`src/rtl/rr_mux_arbiter.sv`:
```
// rtl/rr_mux_arbiter.sv - round-robin arbiter owning the select of a shared 8:1 mux
module rr_mux_arbiter #(
    parameter int MAX_HOLD = 15
) (
    input  logic       Clock,
    input  logic       Reset,
    input  logic [7:0] Req,
    input  logic       Done,
    output logic [7:0] Gnt,
    output logic [2:0] S,
    output logic       Busy,
    output logic       TO
);

    typedef enum logic {
        ST_IDLE,
        ST_GRANT
    } state_e;

    localparam logic [7:0] HOLD_LAST = 8'(MAX_HOLD - 1);

    state_e     state_q, state_d;
    logic [2:0] ptr_q, ptr_d;
    logic [7:0] cnt_q, cnt_d;
    logic [7:0] gnt_q, gnt_d;
    logic [2:0] s_q, s_d;
    logic       to_q, to_d;

    logic [15:0] req_dbl;
    logic [7:0]  req_rot;
    logic [2:0]  pick_ofs;
    logic [2:0]  pick_idx;
    logic        owner_req;
    logic        hold_hit;

    // Rotate so the pointer position lands at bit 0; the lowest set bit is then the winner.
    assign req_dbl  = {Req, Req};
    assign req_rot  = 8'(req_dbl >> ptr_q);
    assign pick_idx = ptr_q + pick_ofs;

    always_comb begin
        pick_ofs = 3'd0;
        for (int i = 7; i >= 0; i--) begin
            if (req_rot[i]) begin
                pick_ofs = 3'(i);
            end
        end
    end

    assign owner_req = Req[s_q];
    assign hold_hit  = (cnt_q == HOLD_LAST);

    always_comb begin
        state_d = state_q;
        ptr_d   = ptr_q;
        cnt_d   = cnt_q;
        gnt_d   = gnt_q;
        s_d     = s_q;
        to_d    = 1'b0;

        unique case (state_q)
            ST_IDLE: begin
                if (|Req) begin
                    state_d = ST_GRANT;
                    gnt_d   = 8'd1 << pick_idx;
                    s_d     = pick_idx;
                    cnt_d   = 8'd0;
                end
            end
            ST_GRANT: begin
                if (Done || !owner_req || hold_hit) begin
                    // S is left on the old owner so the mux select does not glitch while idle.
                    state_d = ST_IDLE;
                    gnt_d   = 8'd0;
                    ptr_d   = s_q + 3'd1;
                    to_d    = !Done && owner_req;
                end else begin
                    cnt_d = cnt_q + 8'd1;
                end
            end
            default: begin
                state_d = ST_IDLE;
                gnt_d   = 8'd0;
            end
        endcase
    end

    always_ff @(posedge Clock) begin
        if (Reset) begin
            state_q <= ST_IDLE;
            ptr_q   <= 3'd0;
            cnt_q   <= 8'd0;
            gnt_q   <= 8'd0;
            s_q     <= 3'd0;
            to_q    <= 1'b0;
        end else begin
            state_q <= state_d;
            ptr_q   <= ptr_d;
            cnt_q   <= cnt_d;
            gnt_q   <= gnt_d;
            s_q     <= s_d;
            to_q    <= to_d;
        end
    end

    assign Gnt  = gnt_q;
    assign S    = s_q;
    assign Busy = (state_q == ST_GRANT);
    assign TO   = to_q;

endmodule

```
`config.mk`:
```
export PLATFORM = ihp-sg13g2
export DESIGN_NAME = rr_mux_arbiter
export DESIGN_NICKNAME = d
export VERILOG_FILES = /design/src/rtl/rr_mux_arbiter.sv
export SDC_FILE = /design/constraint.sdc
export NUM_CORES = 1
export LEC_CHECK = 0
export ABC_AREA = 1
export ABC_CLOCK_PERIOD_IN_PS = 1700
export BUFFER_PORTS_ARGS = -buffer_cell sg13g2_buf_4
export CORE_MARGIN = 22
export CORE_UTILIZATION = 24
export DETAILED_ROUTE_END_ITERATION = 8
export GPL_ROUTABILITY_DRIVEN = 0
export SYNTH_ARGS = -nofsm -noshare
export SYNTH_HDL_FRONTEND = slang
export SYNTH_SLANG_ARGS = --single-unit
```
`constraint.sdc`:
```
create_clock -name Clock -period 1.7 [get_ports Clock]
set_input_delay 0.255 -clock Clock [delete_from_list [all_inputs] [get_ports Clock]]
set_output_delay 0.255 -clock Clock [all_outputs]
set_load 0.005 [all_outputs]
```
`ihp-sg13g2_excerpts/config.mk`:
```
# Some lines of ihp-sg13g2/config.mk
# A value set with ?= is a default, which the design's own settings replace.
export DONT_USE_CELLS += \
sg13g2_lgcp_1 \
sg13g2_sighold \
sg13g2_slgcp_1 \
sg13g2_dfrbp_2
export CORE_MARGIN ?= 17.5
export PLACE_DENSITY ?= 0.65
export MIN_ROUTING_LAYER    ?= Metal2
export MAX_ROUTING_LAYER    ?= Metal5
```
`ihp-sg13g2_excerpts/tech.lef`:
```
# Some lines of ihp-sg13g2/lef/sg13g2_tech.lef
LAYER Metal1
  TYPE ROUTING ;
  DIRECTION HORIZONTAL ;
  PITCH 0.42 ;
  WIDTH 0.16 ;
END Metal1
LAYER Metal2
  TYPE ROUTING ;
  DIRECTION VERTICAL ;
  PITCH 0.48 ;
  WIDTH 0.20 ;
END Metal2
LAYER Metal3
  TYPE ROUTING ;
  DIRECTION HORIZONTAL ;
  PITCH 0.42 ;
  WIDTH 0.20 ;
END Metal3
LAYER Metal4
  TYPE ROUTING ;
  DIRECTION VERTICAL ;
  PITCH 0.48 ;
  WIDTH 0.20 ;
END Metal4
LAYER Metal5
  TYPE ROUTING ;
  DIRECTION HORIZONTAL ;
  PITCH 0.42 ;
  WIDTH 0.20 ;
END Metal5
# Some lines of ihp-sg13g2/lef/sg13g2_stdcell.lef
SITE CoreSite
  CLASS CORE ;
  SIZE 0.48 BY 3.78 ;
END CoreSite
```
`ihp-sg13g2_excerpts/setRC.tcl`:
```
# Some lines of ihp-sg13g2/setRC.tcl
# kohm/um and pF/um, for estimates until the routed wires are extracted.
set_layer_rc -layer Metal2 -resistance 2.53519E-03 -capacitance 1.69121E-04
set_layer_rc -layer Metal3 -resistance 1.54329E-03 -capacitance 1.82832E-04
set_layer_rc -layer Metal4 -resistance 6.31424E-04 -capacitance 1.66454E-04
set_layer_rc -layer Metal5 -resistance 6.84051E-04 -capacitance 8.57431E-05
set_wire_rc -signal -resistance 2.07259E-03 -capacitance 1.73072E-04
set_wire_rc -clock -resistance 2.48603E-03 -capacitance 1.44812E-04
```
`ihp-sg13g2_excerpts/cells.lib`:
```
/* Parts of the Liberty data used for synthesis and timing (excerpt, values as in the source).
   Cells: for some kinds of gate, the type with the most total area after synthesis of the first
   run. Some cells of the worst setup path after layout of the first run are included. Some of that
   path's arcs have their delay table, with only the index points near the path's slews and loads.
   Of an arc's conditions, only those that set its delay on the path are kept. The other tables are
   samples, cut to their first index points. Other cells, attributes and tables are omitted. */
/* ihp-sg13g2/lib/sg13g2_stdcell_typ_1p20V_25C.lib */
library (sg13g2_stdcell_typ_1p20V_25C) {
  delay_model : table_lookup;
  capacitive_load_unit (1,pf);
  leakage_power_unit : "1pW";
  time_unit : "1ns";
  voltage_unit : "1V";
  nom_temperature : 25;
  nom_voltage : 1.2;
  operating_conditions (sg13g2_stdcell_typ_1p20V_25C) {
    process : 1;
    temperature : 25;
    voltage : 1.2;
  }
  lu_table_template (TIMING_DELAY_7x7ds1) {
    variable_1 : input_net_transition;
    variable_2 : total_output_net_capacitance;
  }
  power_lut_template (passive_POWER_7x1ds1) {
    variable_1 : input_transition_time;
  }
  cell (sg13g2_a21oi_1) {
    area : 9.072;
    cell_leakage_power : 114.477;
    pin (Y) {
      direction : "output";
      function : "!((A1*A2)+B1)";
    }
    pin (A1) {
      direction : "input";
      capacitance : 0.00301392;
    }
    pin (A2) {
      direction : "input";
      capacitance : 0.00304949;
    }
    pin (B1) {
      direction : "input";
      capacitance : 0.00287829;
    }
  }
  cell (sg13g2_and2_2) {
    area : 10.8864;
    pin (X) {
      direction : "output";
      function : "(A*B)";
      timing () {
        related_pin : "B";
        timing_sense : positive_unate;
        timing_type : combinational;
        cell_fall (TIMING_DELAY_7x7ds1) {
          index_1 ("0.0186, 0.0966");
          index_2 ("0.001, 0.0468");
          values ( \
            "0.074497, 0.139171", \
            "0.114146, 0.179688" \
          );
        }
      }
    }
    pin (A) {
      direction : "input";
      capacitance : 0.00253864;
    }
    pin (B) {
      direction : "input";
      capacitance : 0.00255322;
    }
  }
  cell (sg13g2_buf_8) {
    area : 23.5872;
    pin (X) {
      direction : "output";
      function : "A";
      timing () {
        related_pin : "A";
        timing_sense : positive_unate;
        timing_type : combinational;
        cell_fall (TIMING_DELAY_7x7ds1) {
          index_1 ("0.0186, 0.0966");
          index_2 ("0.001, 0.1872, 0.312");
          values ( \
            "0.0630408, 0.128584, 0.164302", \
            "0.100198, 0.166951, 0.202729" \
          );
        }
      }
    }
    pin (A) {
      direction : "input";
      capacitance : 0.00856578;
    }
  }
  cell (sg13g2_dfrbpq_1) {
    area : 48.9888;
    cell_leakage_power : 510.516;
    pin (Q) {
      direction : "output";
      function : "IQ";
    }
    pin (CLK) {
      direction : "input";
      capacitance : 0.00276968;
      internal_power () {
        rise_power (passive_POWER_7x1ds1) {
          index_1 ("0.0186, 0.0966");
          values ( \
            "0.0110468, 0.0106605" \
          );
        }
      }
    }
    pin (D) {
      direction : "input";
      capacitance : 0.00141962;
    }
    pin (RESET_B) {
      direction : "input";
      capacitance : 0.00508666;
    }
    ff (IQ,IQN) {
      clear : "RESET_B'";
      clocked_on : "CLK";
      next_state : "D";
    }
  }
  cell (sg13g2_dfrbpq_2) {
    area : 50.8032;
    pin (Q) {
      direction : "output";
      function : "IQ";
      timing () {
        related_pin : "CLK";
        timing_sense : non_unate;
        timing_type : rising_edge;
        cell_rise (TIMING_DELAY_7x7ds1) {
          index_1 ("0.0186, 0.0966, 0.174");
          index_2 ("0.001, 0.0468");
          values ( \
            "0.167479, 0.239245", \
            "0.205028, 0.276785", \
            "0.230715, 0.302456" \
          );
        }
      }
    }
    pin (CLK) {
      direction : "input";
      capacitance : 0.00277906;
    }
    pin (D) {
      direction : "input";
      capacitance : 0.00142328;
    }
    pin (RESET_B) {
      direction : "input";
      capacitance : 0.00513072;
    }
    ff (IQ,IQN) {
      clear : "RESET_B'";
      clocked_on : "CLK";
      next_state : "D";
    }
  }
  cell (sg13g2_inv_1) {
    area : 5.4432;
    cell_leakage_power : 63.0032;
    pin (Y) {
      direction : "output";
      function : "!(A)";
    }
    pin (A) {
      direction : "input";
      capacitance : 0.00286745;
    }
  }
  cell (sg13g2_inv_4) {
    area : 10.8864;
    pin (Y) {
      direction : "output";
      function : "!(A)";
      timing () {
        related_pin : "A";
        timing_sense : negative_unate;
        timing_type : combinational;
        cell_fall (TIMING_DELAY_7x7ds1) {
          index_1 ("0.0186, 0.0966");
          index_2 ("0.001, 0.0936");
          values ( \
            "0.0162646, 0.0721143", \
            "0.0319803, 0.117677" \
          );
        }
      }
    }
    pin (A) {
      direction : "input";
      capacitance : 0.0112211;
    }
  }
  cell (sg13g2_nand2_1) {
    area : 7.2576;
    cell_leakage_power : 81.2456;
    pin (Y) {
      direction : "output";
      function : "!(A*B)";
    }
    pin (A) {
      direction : "input";
      capacitance : 0.00288593;
    }
    pin (B) {
      direction : "input";
      capacitance : 0.00297812;
    }
  }
  cell (sg13g2_nand3_1) {
    area : 9.072;
    pin (Y) {
      direction : "output";
      function : "!(A*B*C)";
      timing () {
        related_pin : "A";
        timing_sense : negative_unate;
        timing_type : combinational;
        cell_rise (TIMING_DELAY_7x7ds1) {
          index_1 ("0.0186, 0.0966, 0.174, 0.3294");
          index_2 ("0.001, 0.0234, 0.039");
          values ( \
            "0.0256186, 0.0893872, 0.132626", \
            "0.0492942, 0.132368, 0.176997", \
            "0.0610425, 0.166523, 0.216295", \
            "0.0764684, 0.219743, 0.282208" \
          );
        }
      }
    }
    pin (A) {
      direction : "input";
      capacitance : 0.00287977;
    }
    pin (B) {
      direction : "input";
      capacitance : 0.00300949;
    }
    pin (C) {
      direction : "input";
      capacitance : 0.00297917;
    }
  }
  cell (sg13g2_xnor2_1) {
    area : 14.5152;
    pin (Y) {
      direction : "output";
      function : "!(A^B)";
      timing () {
        related_pin : "B";
        timing_sense : positive_unate;
        timing_type : combinational;
        when : "A";
        cell_rise (TIMING_DELAY_7x7ds1) {
          index_1 ("0.0186, 0.0966");
          index_2 ("0.001, 0.0234");
          values ( \
            "0.0680719, 0.134896", \
            "0.100331, 0.168662" \
          );
        }
      }
    }
    pin (A) {
      direction : "input";
      capacitance : 0.00562179;
    }
    pin (B) {
      direction : "input";
      capacitance : 0.00508831;
    }
  }
}
```
### Cells and area after synthesis of the first run, for the excerpt's cell types

Instances and area
* dfrbpq_1: count 24, area of all instances 1175.7 sq um
* nand2_1: count 71, area of all instances 515.3 sq um
* nand3_1: count 40, area of all instances 362.9 sq um
* a21oi_1: count 26, area of all instances 235.9 sq um
* inv_1: count 22, area of all instances 119.8 sq um
* xnor2_1: count 3, area of all instances 43.5 sq um
* buf_8: count 1, area of all instances 23.6 sq um
* inv_4: count 1, area of all instances 10.9 sq um
* types not in the excerpt (20): count 67, area of all instances 627.7 sq um
* total: count 255, area of all instances 3115.3 sq um

### Worst setup path after layout of the first run, arc by arc

Loads are pin plus wire capacitance. Wire resistance can move a delay away from a plain table lookup.

* kind: register -> register
* launch clock arrival: 0.1940 ns

Arcs
* dfrbpq_2: pins CLK->Q, edges rise->rise, wire delay to the input 0.0000 ns, input slew 0.0506 ns, fanout 3, load capacitance 0.0250 pF, arc delay 0.2204 ns, output arrival 0.4144 ns
* inv_4: pins A->Y, edges rise->fall, wire delay to the input 0.0002 ns, input slew 0.0624 ns, fanout 8, load capacitance 0.0400 pF, arc delay 0.0552 ns, output arrival 0.4698 ns
* buf_8: pins A->X, edges fall->fall, wire delay to the input 0.0007 ns, input slew 0.0438 ns, fanout 3, load capacitance 0.0186 pF, arc delay 0.0813 ns, output arrival 0.5518 ns
* nand2_2: pins A->Y, edges fall->rise, wire delay to the input 0.0001 ns, input slew 0.0232 ns, fanout 2, load capacitance 0.0087 pF, arc delay 0.0329 ns, output arrival 0.5848 ns
* nand3_1: pins A->Y, edges rise->fall, wire delay to the input 0.0001 ns, input slew 0.0331 ns, fanout 1, load capacitance 0.0071 pF, arc delay 0.0866 ns, output arrival 0.6715 ns
* nand2_2: pins B->Y, edges fall->rise, wire delay to the input 0.0001 ns, input slew 0.0830 ns, fanout 2, load capacitance 0.0172 pF, arc delay 0.0733 ns, output arrival 0.7448 ns
* nand2_2: pins A->Y, edges rise->fall, wire delay to the input 0.0003 ns, input slew 0.0569 ns, fanout 1, load capacitance 0.0032 pF, arc delay 0.0432 ns, output arrival 0.7884 ns
* and2_2: pins B->X, edges fall->fall, wire delay to the input 0.0000 ns, input slew 0.0295 ns, fanout 2, load capacitance 0.0138 pF, arc delay 0.0981 ns, output arrival 0.8864 ns
* nor2_2: pins A->Y, edges fall->rise, wire delay to the input 0.0002 ns, input slew 0.0358 ns, fanout 2, load capacitance 0.0108 pF, arc delay 0.0744 ns, output arrival 0.9610 ns
* nand2_2: pins A->Y, edges rise->fall, wire delay to the input 0.0000 ns, input slew 0.0630 ns, fanout 2, load capacitance 0.0116 pF, arc delay 0.0656 ns, output arrival 1.0267 ns
* nand2_2: pins A->Y, edges fall->rise, wire delay to the input 0.0001 ns, input slew 0.0518 ns, fanout 1, load capacitance 0.0078 pF, arc delay 0.0396 ns, output arrival 1.0664 ns
* xnor2_1: pins B->Y, edges rise->rise, wire delay to the input 0.0001 ns, input slew 0.0313 ns, fanout 2, load capacitance 0.0073 pF, arc delay 0.0923 ns, output arrival 1.1588 ns
* nand3_1: pins C->Y, edges rise->fall, wire delay to the input 0.0001 ns, input slew 0.0911 ns, fanout 3, load capacitance 0.0139 pF, arc delay 0.1620 ns, output arrival 1.3208 ns
* nand3_1: pins A->Y, edges fall->rise, wire delay to the input 0.0002 ns, input slew 0.1368 ns, fanout 5, load capacitance 0.0229 pF, arc delay 0.1480 ns, output arrival 1.4689 ns
* nand2_2: pins A->Y, edges rise->fall, wire delay to the input 0.0002 ns, input slew 0.1212 ns, fanout 5, load capacitance 0.0284 pF, arc delay 0.1292 ns, output arrival 1.5984 ns
* buf_1: pins A->X, edges fall->fall, wire delay to the input 0.0003 ns, input slew 0.1091 ns, fanout 1, load capacitance 0.0066 pF, arc delay 0.1029 ns, output arrival 1.7015 ns
* a21oi_2: pins A1->Y, edges fall->rise, wire delay to the input 0.0001 ns, input slew 0.0322 ns, fanout 1, load capacitance 0.0049 pF, arc delay 0.0586 ns, output arrival 1.7602 ns

* arrival: 1.7602 ns
* required time: 1.7725 ns
* slack: 0.0123 ns

==> results of run 1 <==
[state kept, by name (all words and copies together), names as in the netlist]
signal / flops
cnt_q: 8
ptr_q: 3
S: 3
TO: 1
Gnt: 8
Busy: 1
[cell usage in the layout (no fill, tap or decap)]
cell type   n
and2_1      3
a21oi_2     3
inv_2       2
nor3_1      6
nand2_1    44
nand4_1     1
inv_4       1
inv_1      22
nand2b_1    2
a21o_1      2
nand3_1    40
nor2_2      6
buf_1      24
and3_1      1
a21oi_1    23
nor2_1      9
buf_4      29
buf_8       2
tiehi      24
xor2_1      1
buf_2       2
or2_1       1
o21ai_1    13
dfrbpq_2    1
nor2b_1     1
nand2_2    35
a22oi_1     1
dfrbpq_1   23
nor4_1      4
xnor2_1     3
and2_2      1
[final timing paths]
kind	endpoint	slack, ns
hold / removal	cnt_q[7]	0.22
setup reg to reg	S[2]	0.01
setup / recovery	S[2]	0.01
hold reg to reg	cnt_q[3]	0.31
[cells by family (layout without fill, tap and decap cells)]
kind of cell           Yosys count  after routing
AND/OR/NAND/NOR                154            154
AO/OA/AOI/OAI                   42             42
buffers and inverters           30             82
flip-flops                      24             24
XOR/XNOR                         4              4
other                            1             24
[layout make-up]
cell class	instances	area share
Inverter	25	0.0362
Sequential cell	24	0.294
Clock buffer	5	0.0181
Timing Repair Buffer	52	0.147
Multi-Input combinational cell	200	0.462
Tie cell	24	0.0434
[report_power, final]
group | internal, W | switching [W]
registers | 0.000864 | 0.0000468
logic | 0.000344 | 0.000459
clock network | 0.000109 | 0.000127
[metrics by stage]
stage / setup slack, ns / util / setup TNS (ns) / hold WS, ns
final: 0.0123 / 0.322 / 0 / 0.224
after global routing: -0.114 / 0.322 / -0.827 / 0.222
after CTS: 0.0231 / 0.303 / 0 / 0.220
after detailed placement: 0.00682 / 0.295 / 0 / 0.296
after global placement: 0.0745 / 0.295 / 0 / 0.292
after floorplan: 0.229 / - / 0 / 0.272
[synthesized netlist by cell type (all sizes together)]
master,n,share of area
nand2,79,0.19
nand3,40,0.12
a21oi,26,0.076
inv,25,0.047
dfrbpq,24,0.38
nor2,15,0.037
o21ai,13,0.038
nor3,6,0.017
buf,5,0.020
and2,4,0.012
nor4,4,0.014
xnor2,3,0.014
a21o,2,0.0082
nand2b,2,0.0058
a22oi,1,0.0035
and3,1,0.0041
nand4,1,0.0035
nor2b,1,0.0029
or2,1,0.0029
tiehi,1,0.0023
xor2,1,0.0047
[layer usage]
metal / vias to the layer above / part of all wire
Metal3: 15 / 0.47
Metal4: 2 / 0.011
Metal5: - / 0.0017
Metal1: 988 / -
Metal2: 794 / 0.52
[repair_timing]
item | CTS | global route
setup buffers | 2 | 10
pin swaps | 2 | 25
endpoints found under the setup margin | 4 | 9
resized for setup | 2 | 41
[worst max-delay path, delay by kind of cell, from the launching register on]
family	cells	cell delay [ns]
AND/OR/NAND/NOR	11	0.95
XOR/XNOR	1	0.09
flip-flops	1	0.22
AO/OA/AOI/OAI	1	0.06
buffers and inverters	3	0.24
==> impl_metrics.env, run 1 <==
export IMPL_syn2layout_area_growth_pct=28.8
export IMPL_synth_cell_area_um2=3120
export IMPL_io_buffers=23
export IMPL_synth_comb_area_leader="simple AND/OR/NAND/NOR gates"
export IMPL_pwr_density_cell_nw_per_um2=486
export IMPL_cp_start_kind="register"
export IMPL_yosysSeqAreaShare=0.377
export IMPL_cts_htree_levels=2
export IMPL_skew_ns=0.00730
export IMPL_cts_path_max_buffers=2
export IMPL_grt_pass1_vias=1800
export IMPL_maxCapViolCount=0
export IMPL_cts_tree="built"
export IMPL_worst_pin_slew_ns=0.243
export IMPL_hold_viol=0
export IMPL_clock_sinks=24
export IMPL_postCtsHoldBufs=0
export IMPL_multi_input_area_um2=1850
export IMPL_p_leak_nw=543
export IMPL_grt_use_metal3=0.0613
export IMPL_max_freq_mhz=593
export IMPL_core_um2=12500
export IMPL_holdPathStages=2
export IMPL_drv_fanout=0
export IMPL_worstSetupStartpoint="ptr_q[0]"
export IMPL_cp_slowest_stage_delay_ns=0.22
export IMPL_start_util=0.250
export IMPL_crit_chain="inv_4 > buf_8 > nand2_2 > nand3_1 > nand2_2 > nand2_2 > and2_2 > nor2_2 > nand2_2 > nand2_2 > xnor2_1 > nand3_1 > nand3_1 > nand2_2 > buf_1 > a21oi_2"
export IMPL_synth_compound_area_share=0.125
export IMPL_grt_busiest_layer="Metal2"
export IMPL_path_common_cell="nand2_2"
export IMPL_metal4_length_um=68
export IMPL_min_from="Reset"
export IMPL_power_w=0.00195
export IMPL_drt_metal2_wl_um=3330
export IMPL_worstSetupEndpointType="register"
export IMPL_grt_max_degree=9
export IMPL_arrival_ns=1.76
export IMPL_reg2reg_from="ptr_q[0]"
export IMPL_num_nets_final=343
export IMPL_dp_cells=313
export IMPL_fill_cells=857
export IMPL_drv_slew=0
export IMPL_vdd_ir_drop_max_uv=9210
export IMPL_placed_cell_area_um2=3680
export IMPL_rsz0062_at_grt="true"
export IMPL_critPathRequiredTime_ns=1.77
export IMPL_final_cell_count_no_fill=330
export IMPL_fin_crit_sh=0.993
export IMPL_seq_area_um2=1180
export IMPL_clockRootBuffer="buf_4"
export IMPL_vias_per_cell=5.45
export IMPL_worstHoldPathType="input pin to register"
export IMPL_grtUsagemetal4=0
export IMPL_slew_headroom=0.903
export IMPL_wl_metal3_um=3020
export IMPL_wl_um=6430
export IMPL_synth_xor_area_frac=0.0186
export IMPL_synth_area_mux_share=0
export IMPL_r2r_worst_path_cells=16
export IMPL_num_io_pins=24
export IMPL_routed_via_count=1799
export IMPL_status="finished clean"
export IMPL_gr_usage_all_layers=0.0340
export IMPL_ant_nets=0
export IMPL_routedWlPerCell_um=19.5
export IMPL_finalCriticalPeriod_ns=1.69
export IMPL_critPathMaxFanout=8
export IMPL_drt_iter0_markers=108
export IMPL_hpwl_um=5000
export IMPL_synthSimpleGateAreaFrac=0.409
export IMPL_grt_use_metal2=0.0761
export IMPL_rows=29
export IMPL_final_area_um2=4010
export IMPL_taps=0
export IMPL_netlist_instances=255
export IMPL_cts_made_buffers=5
export IMPL_worstSetupPathType="register to register"
export IMPL_yosysWarnings=1
export IMPL_setup_viol=0
export IMPL_die_h_um=158
export IMPL_drc=0
export IMPL_grt_antenna_before_repair=0
export IMPL_clk_latency_ns=0.19
export IMPL_first_pass_iters=4
export IMPL_ys_ff_latch=24
export IMPL_grt_overflow=0
export IMPL_diodes=0
export IMPL_drive_above_1_share=0.248
export IMPL_die_w_um=158
export IMPL_cp_slowest_cell="dfrbpq_2"
export IMPL_grt_pass1_wl_um=9640
export IMPL_ys_types=28
export IMPL_avgSynthCellArea_um2=12.2
export IMPL_die_area_um2=24900
export IMPL_path_clk_slew_ns=0.05
No activity file was read; power rests on OpenSTA's default activity.
==> run 2: changes to the inputs <==
--- a/config.mk
+++ b/config.mk
@@ -12,6 +12,8 @@
 export CORE_UTILIZATION = 24
 export DETAILED_ROUTE_END_ITERATION = 8
 export GPL_ROUTABILITY_DRIVEN = 0
+export GPL_TIMING_DRIVEN = 0
+export SETUP_SLACK_MARGIN = 0.5
 export SYNTH_ARGS = -nofsm -noshare
 export SYNTH_HDL_FRONTEND = slang
 export SYNTH_SLANG_ARGS = --single-unit
==> impl_metrics.env, run 2 (synthesis results as in run 1) <==
export IMPL_vdd_ir_drop_max_uv=6680
export IMPL_critPathBufInv=3
export IMPL_skew_ns=0.00703
export IMPL_hpwl_um=5400
export IMPL_grt_overflow=0
export IMPL_pwr_density_cell_nw_per_um2=476
export IMPL_finalCriticalPeriod_ns=1.74
export IMPL_rsz0062_at_grt="true"
export IMPL_worstSetupPathType="register to register"
export IMPL_rows=29
export IMPL_cp_slowest_cell="dfrbpq_2"
export IMPL_die_area_um2=24900
export IMPL_arrival_ns=1.81
export IMPL_die_h_um=158
export IMPL_status="complete, but fails checks"
export IMPL_grt_pass1_wl_um=11100
export IMPL_clockRootBuffer="buf_4"
export IMPL_cts_tree="built"
export IMPL_cp_slowest_stage_delay_ns=0.22
export IMPL_grt_max_degree=9
export IMPL_fill_cells=847
export IMPL_wl_um=7390
export IMPL_hold_viol=0
export IMPL_cts_htree_levels=2
export IMPL_ant_nets=0
export IMPL_final_area_um2=4370
export IMPL_cp_start_kind="register"
export IMPL_slew_headroom=0.874
export IMPL_power_internal_w=0.00140
export IMPL_fin_ws_ns=-0.0405
export IMPL_path_clk_slew_ns=0.04
export IMPL_power_w=0.00208
export IMPL_mostFrequentLayoutCell="nand2_1"
export IMPL_start_util=0.250
export IMPL_syn2layout_area_growth_pct=40.1
export IMPL_multi_input_area_um2=1910
export IMPL_gr_usage_all_layers=0.0393
export IMPL_cts_path_max_buffers=2
export IMPL_switchingPower_w=0.000678
export IMPL_maxCapViolCount=0
export IMPL_postCtsHoldBufs=0
export IMPL_grt_pass1_vias=1889
export IMPL_first_pass_iters=4
export IMPL_drv_slew=0
export IMPL_taps=0
export IMPL_seq_area_um2=1180
export IMPL_critPathMaxFanout=5
export IMPL_core_um2=12500
export IMPL_routed_via_count=1968
export IMPL_ff2ff_setup_slack_ns=-0.04
export IMPL_p_leak_nw=525
export IMPL_switching_share=0.326
export IMPL_die_w_um=158
export IMPL_setup_viol=5
export IMPL_critPathRequiredTime_ns=1.77
export IMPL_fin_crit_sh=1.02
export IMPL_drv_fanout=0
export IMPL_final_cell_mix="nand2_1, nand3_1, nand2_2"
export IMPL_clkPwrFrac=0.113
export IMPL_clk_latency_ns=0.20
export IMPL_drc=0
export IMPL_grt_antenna_before_repair=0
export IMPL_worstSetupEndpointType="register"
export IMPL_diodes=0
export IMPL_num_nets_final=364
export IMPL_max_freq_mhz=575
export IMPL_p_comb_frac=0.449
export IMPL_clock_sinks=24
export IMPL_failed_checks="setup timing"
export IMPL_worstHoldPathType="input pin to register"
export IMPL_routedWlPerCell_um=21.0
export IMPL_cpLargestDelayFamily="simple AND/OR/NAND/NOR gates"
export IMPL_wl_metal3_um=3220
export IMPL_placed_cell_area_um2=3750
export IMPL_crit_chain="buf_8 > buf_16 > nand2_2 > nand3_1 > nand2_2 > nand2_1 > and2_2 > nor2_2 > nand2_2 > nand2_2 > xnor2_1 > nand3_1 > nand3_1 > buf_2 > nand3_1 > a21oi_2"
export IMPL_num_io_pins=24
export IMPL_cts_made_buffers=5
export IMPL_metal4_length_um=298
export IMPL_drt_iter0_markers=105
export IMPL_drive_above_1_share=0.325
export IMPL_power_frac_seq=0.438
export IMPL_vias_per_cell=5.61
export IMPL_worst_pin_slew_ns=0.317
export IMPL_io_buffers=23
export IMPL_drt_metal2_wl_um=3870
[run 2: cell count changes in the layout (fill, tap and decap cells not counted), sizes merged]
cell,previous run,this run
buf,57,78
[run 2: what timing repair did]
action / 4_1_cts / 5_1_grt
setup buffers: 26 / 11
endpoints found under the hold margin: 0 / 0
setup endpoints to repair: 19 / 22
pin swaps: 27 / 16
resized for setup: 32 / 28
[run 2: final timing paths]
check           start  depth (start not counted)  endpoint
max          ptr_q[0]                         16    Gnt[6]
min             Reset                          2  cnt_q[4]
max reg2reg  ptr_q[0]                         16    Gnt[6]
min reg2reg  cnt_q[6]                          2  cnt_q[6]
[run 2: power groups by stage]
stage | Sequential, W | Combinational (W) | Clock [W]
finish | 0.000910 | 0.000933 | 0.000235
global route | 0.000915 | 0.00102 | 0.000263
CTS | 0.000913 | 0.000834 | 0.000240
detailed placement | 0.000926 | 0.000681 | 0
global placement | 0.000924 | 0.000652 | 0
floorplan | 0.000914 | 0.000481 | 0
[run 2: final cells by class]
class,count,share of cell area
plain buffers,5,0.0200
repair buffers,68,0.178
tie cells,24,0.0399
inverters,25,0.0366
multi-input cells,200,0.438
flip-flops and latches,24,0.271
clock buffers,5,0.0166
[run 2: through the flow]
stage / setup slack, ns / cells / TNS [ns] / util / hold WS (ns)
floorplan: 0.256 / 278 / 0 / - / 0.272
global placement: 0.00755 / 301 / 0 / 0.296 / 0.292
detailed placement: -0.201 / 309 / -1.43 / 0.301 / 0.297
CTS: 0.0404 / 340 / 0 / 0.334 / 0.215
global route: -0.147 / 351 / -0.985 / 0.350 / 0.212
finish: -0.0405 / 351 / -0.106 / 0.350 / 0.222
[run 2: worst register-to-register path, stage delays in order (launching register included)]
cell	delay, ns
dfrbpq_2	0.22
buf_8	0.09
buf_16	0.07
nand2_2	0.03
nand3_1	0.13
nand2_2	0.07
nand2_1	0.06
and2_2	0.10
nor2_2	0.07
nand2_2	0.06
nand2_2	0.04
xnor2_1	0.14
nand3_1	0.15
nand3_1	0.13
buf_2	0.11
nand3_1	0.09
a21oi_2	0.07
[run 2: layer usage]
layer / share of wire / GRT usage / up-vias
Metal4: 0.040 / 0 / 0
Metal5: 0 / 0 / -
Metal1: - / - / 1036
Metal2: 0.52 / 0.0994 / 870
Metal3: 0.44 / 0.0623 / 62
==> run 3: changes to the inputs <==
--- a/config.mk
+++ b/config.mk
@@ -5,11 +5,12 @@
 export SDC_FILE = /design/constraint.sdc
 export NUM_CORES = 1
 export LEC_CHECK = 0
-export ABC_AREA = 1
+export ABC_AREA = 0
 export ABC_CLOCK_PERIOD_IN_PS = 1700
 export BUFFER_PORTS_ARGS = -buffer_cell sg13g2_buf_4
 export CORE_MARGIN = 22
 export CORE_UTILIZATION = 24
+export CTS_BUF_LIST = sg13g2_buf_8
 export DETAILED_ROUTE_END_ITERATION = 8
 export GPL_ROUTABILITY_DRIVEN = 0
 export GPL_TIMING_DRIVEN = 0
==> impl_metrics.env, run 3 <==
export IMPL_status="complete, but fails checks"
export IMPL_failed_checks="setup timing"
export IMPL_drt_iter0_markers=126
export IMPL_num_nets_final=349
export IMPL_power_internal_w=0.00139
export IMPL_worst_pin_slew_ns=0.222
export IMPL_seq_area_um2=1180
export IMPL_diodes=0
export IMPL_die_w_um=164
export IMPL_ys_ff_latch=24
export IMPL_grt_pass1_wl_um=12400
export IMPL_fin_ws_ns=-0.0766
export IMPL_holdWs_ns=0.268
export IMPL_yosys_area_top_type_share=0.338
export IMPL_grt_pass1_vias=1958
export IMPL_maxCapViolCount=0
export IMPL_p_leak_nw=602
export IMPL_clkPwrFrac=0.198
export IMPL_wl_um=7910
export IMPL_ant_nets=0
export IMPL_routed_via_count=2003
export IMPL_num_io_pins=24
export IMPL_taps=0
export IMPL_drc=0
export IMPL_min_from="Reset"
export IMPL_r2r_end="Gnt[5]"
export IMPL_power_frac_seq=0.458
export IMPL_fin_crit_sh=1.05
export IMPL_hold_viol=0
export IMPL_netlist_instances=236
export IMPL_vdd_ir_drop_max_uv=4570
export IMPL_skew_ns=0.000962
export IMPL_ff2ff_setup_slack_ns=-0.08
export IMPL_first_pass_iters=4
export IMPL_p_comb_frac=0.344
export IMPL_synth_common_cells="nor2_1, dfrbpq_1, o21ai_1, a21oi_1, nand2_1"
export IMPL_vias_per_cell=5.91
export IMPL_die_area_um2=27100
export IMPL_grt_antenna_before_repair=0
export IMPL_holdPathStages=2
export IMPL_arrival_ns=1.78
export IMPL_postCtsHoldBufs=0
export IMPL_placed_cell_area_um2=4140
export IMPL_finalCriticalPeriod_ns=1.78
export IMPL_max_freq_mhz=563
export IMPL_cts_path_max_buffers=2
export IMPL_critPathMaxFanout=8
export IMPL_cts_made_buffers=5
export IMPL_hpwl_um=5660
export IMPL_fill_cells=933
export IMPL_yosysTopAreaCell="dfrbpq_1"
export IMPL_worstSetupEndpointType="register"
export IMPL_setup_viol=9
export IMPL_cts_tree="built"
export IMPL_routedWlPerCell_um=23.3
export IMPL_synth_most_common_cell="nor2_1"
export IMPL_clock_sinks=24
export IMPL_start_util=0.248
export IMPL_worstSetupPathType="register to register"
export IMPL_cts_htree_levels=2
export IMPL_avgSynthCellArea_um2=14.8
export IMPL_slew_headroom=0.912
export IMPL_grt_overflow=0
export IMPL_min_to="cnt_q[7]"
export IMPL_synth_cell_area_um2=3480
export IMPL_grt_max_degree=9
export IMPL_mostFrequentLayoutCell="buf_1"
export IMPL_clockRootBuffer="buf_8"
export IMPL_pwr_density_cell_nw_per_um2=379
export IMPL_switchingPower_w=0.000458
export IMPL_final_area_um2=4890
export IMPL_worstHoldPathType="input pin to register"
export IMPL_r2r_worst_path_cells=15
export IMPL_multi_input_area_um2=2240
export IMPL_rsz0062_at_grt="true"
export IMPL_switching_share=0.248
export IMPL_final_cell_mix="buf_1, nor2_1, tiehi, buf_4, dfrbpq_1"
export IMPL_die_h_um=164
export IMPL_syn2layout_area_growth_pct=40.4
export IMPL_drv_fanout=0
export IMPL_core_um2=14100
export IMPL_drive_above_1_share=0.257
export IMPL_gr_usage_all_layers=0.0393
export IMPL_clk_latency_ns=0.14
export IMPL_critPathRequiredTime_ns=1.71
export IMPL_reg2reg_from="ptr_q[1]"
export IMPL_ys_types=33
export IMPL_path_clk_slew_ns=0.03
export IMPL_synth_main_ff_cell="dfrbpq_1"
export IMPL_rows=31
export IMPL_drv_slew=0
export IMPL_io_buffers=22
export IMPL_fin_util=0.348
export IMPL_yosysWarnings=1
export IMPL_cp_start_kind="register"
export IMPL_ys_top_cells_by_area="dfrbpq_1, nor2_1, mux4_1"
export IMPL_yosysSeqAreaShare=0.338
run 3: changes by cell type after synthesis, sizes merged, moves of 8 or more:
cell | before | now
nand2 | 79 | 15
nand3 | 40 | 2
nor2 | 15 | 34
inv | 25 | 11
mux2 | 0 | 13
a21oi | 26 | 18
run 3: kinds of logic (layout without fill, tap and decap cells):
group                  after synthesis  count (layout)  synth area share
flip-flops                          24              24             0.338
multiplexers                        19              19             0.134
XOR/XNOR                             5               5            0.0208
buffers and inverters               22             102            0.0563
AND/OR/NAND/NOR                    103             103             0.264
AO/OA/AOI/OAI                       62              62             0.186
other                                1              24           0.00208
run 3: final cells by class:
class                      count  area share
sequential                    24       0.241
timing repair buffer          72       0.180
tie                           24      0.0356
clock inverter                 3     0.00334
buffer                        11      0.0456
inverter                      11      0.0126
clock buffer                   5      0.0241
multi-input combinational    189       0.457
run 3: critical path, cell delays in order (launching register included):
cell and delay [ns]:
dfrbpq_1 0.18, buf_8 0.08, buf_16 0.08, buf_16 0.07
buf_16 0.07, nor2b_2 0.08, a221oi_1 0.14, or3_1 0.14
a22oi_1 0.09, buf_2 0.12, or2_1 0.10, a221oi_1 0.15
buf_2 0.12, nor4_2 0.04, buf_2 0.09, o21ai_1 0.10
run 3: worst max path at each step:
stage	startpoint	cells past startpoint	to
global route	ptr_q[1]	13	Gnt[5]
CTS	ptr_q[1]	14	Gnt[5]
finish	ptr_q[1]	15	Gnt[5]
floorplan	ptr_q[1]	9	Gnt[0]
detailed placement	ptr_q[1]	14	S[2]
global placement	Req[0]	9	S[2]
run 3: layer usage:
metal	GRT usage	up-vias	routed length [um]
Metal1	-	1061	-
Metal2	0.104	883	4390
Metal3	0.0586	59	3270
Metal4	0.000516	0	251
Metal5	0	-	0
run 3: metrics by stage:
stage / instances / power [W] / worst slack, ns / setup TNS, ns
after global placement: 281 / 0.00131 / -0.0633 / -0.284
final: 339 / 0.00185 / -0.0766 / -0.521
after CTS: 321 / 0.00180 / -0.0272 / -0.0557
after floorplan: 259 / 0.00119 / 0.135 / 0
after detailed placement: 292 / 0.00133 / -0.649 / -6.46
after global routing: 339 / 0.00194 / -0.212 / -1.77
run 3: power groups by stage:
stage,combinational [W],clock (W),sequential (W)
finish,0.000637,0.000366,0.000848
global route,0.000688,0.000403,0.000852
CTS,0.000575,0.000378,0.000847
detailed placement,0.000478,0,0.000857
global placement,0.000458,0,0.000856
floorplan,0.000336,0,0.000850
run 3: what timing repair did:
item                       in CTS  in global routing
gates resized for setup        27                 23
setup endpoints to repair      24                 24
setup buffers                  21                 18
pin swaps                      27                  9
hold endpoints to repair        0                  0
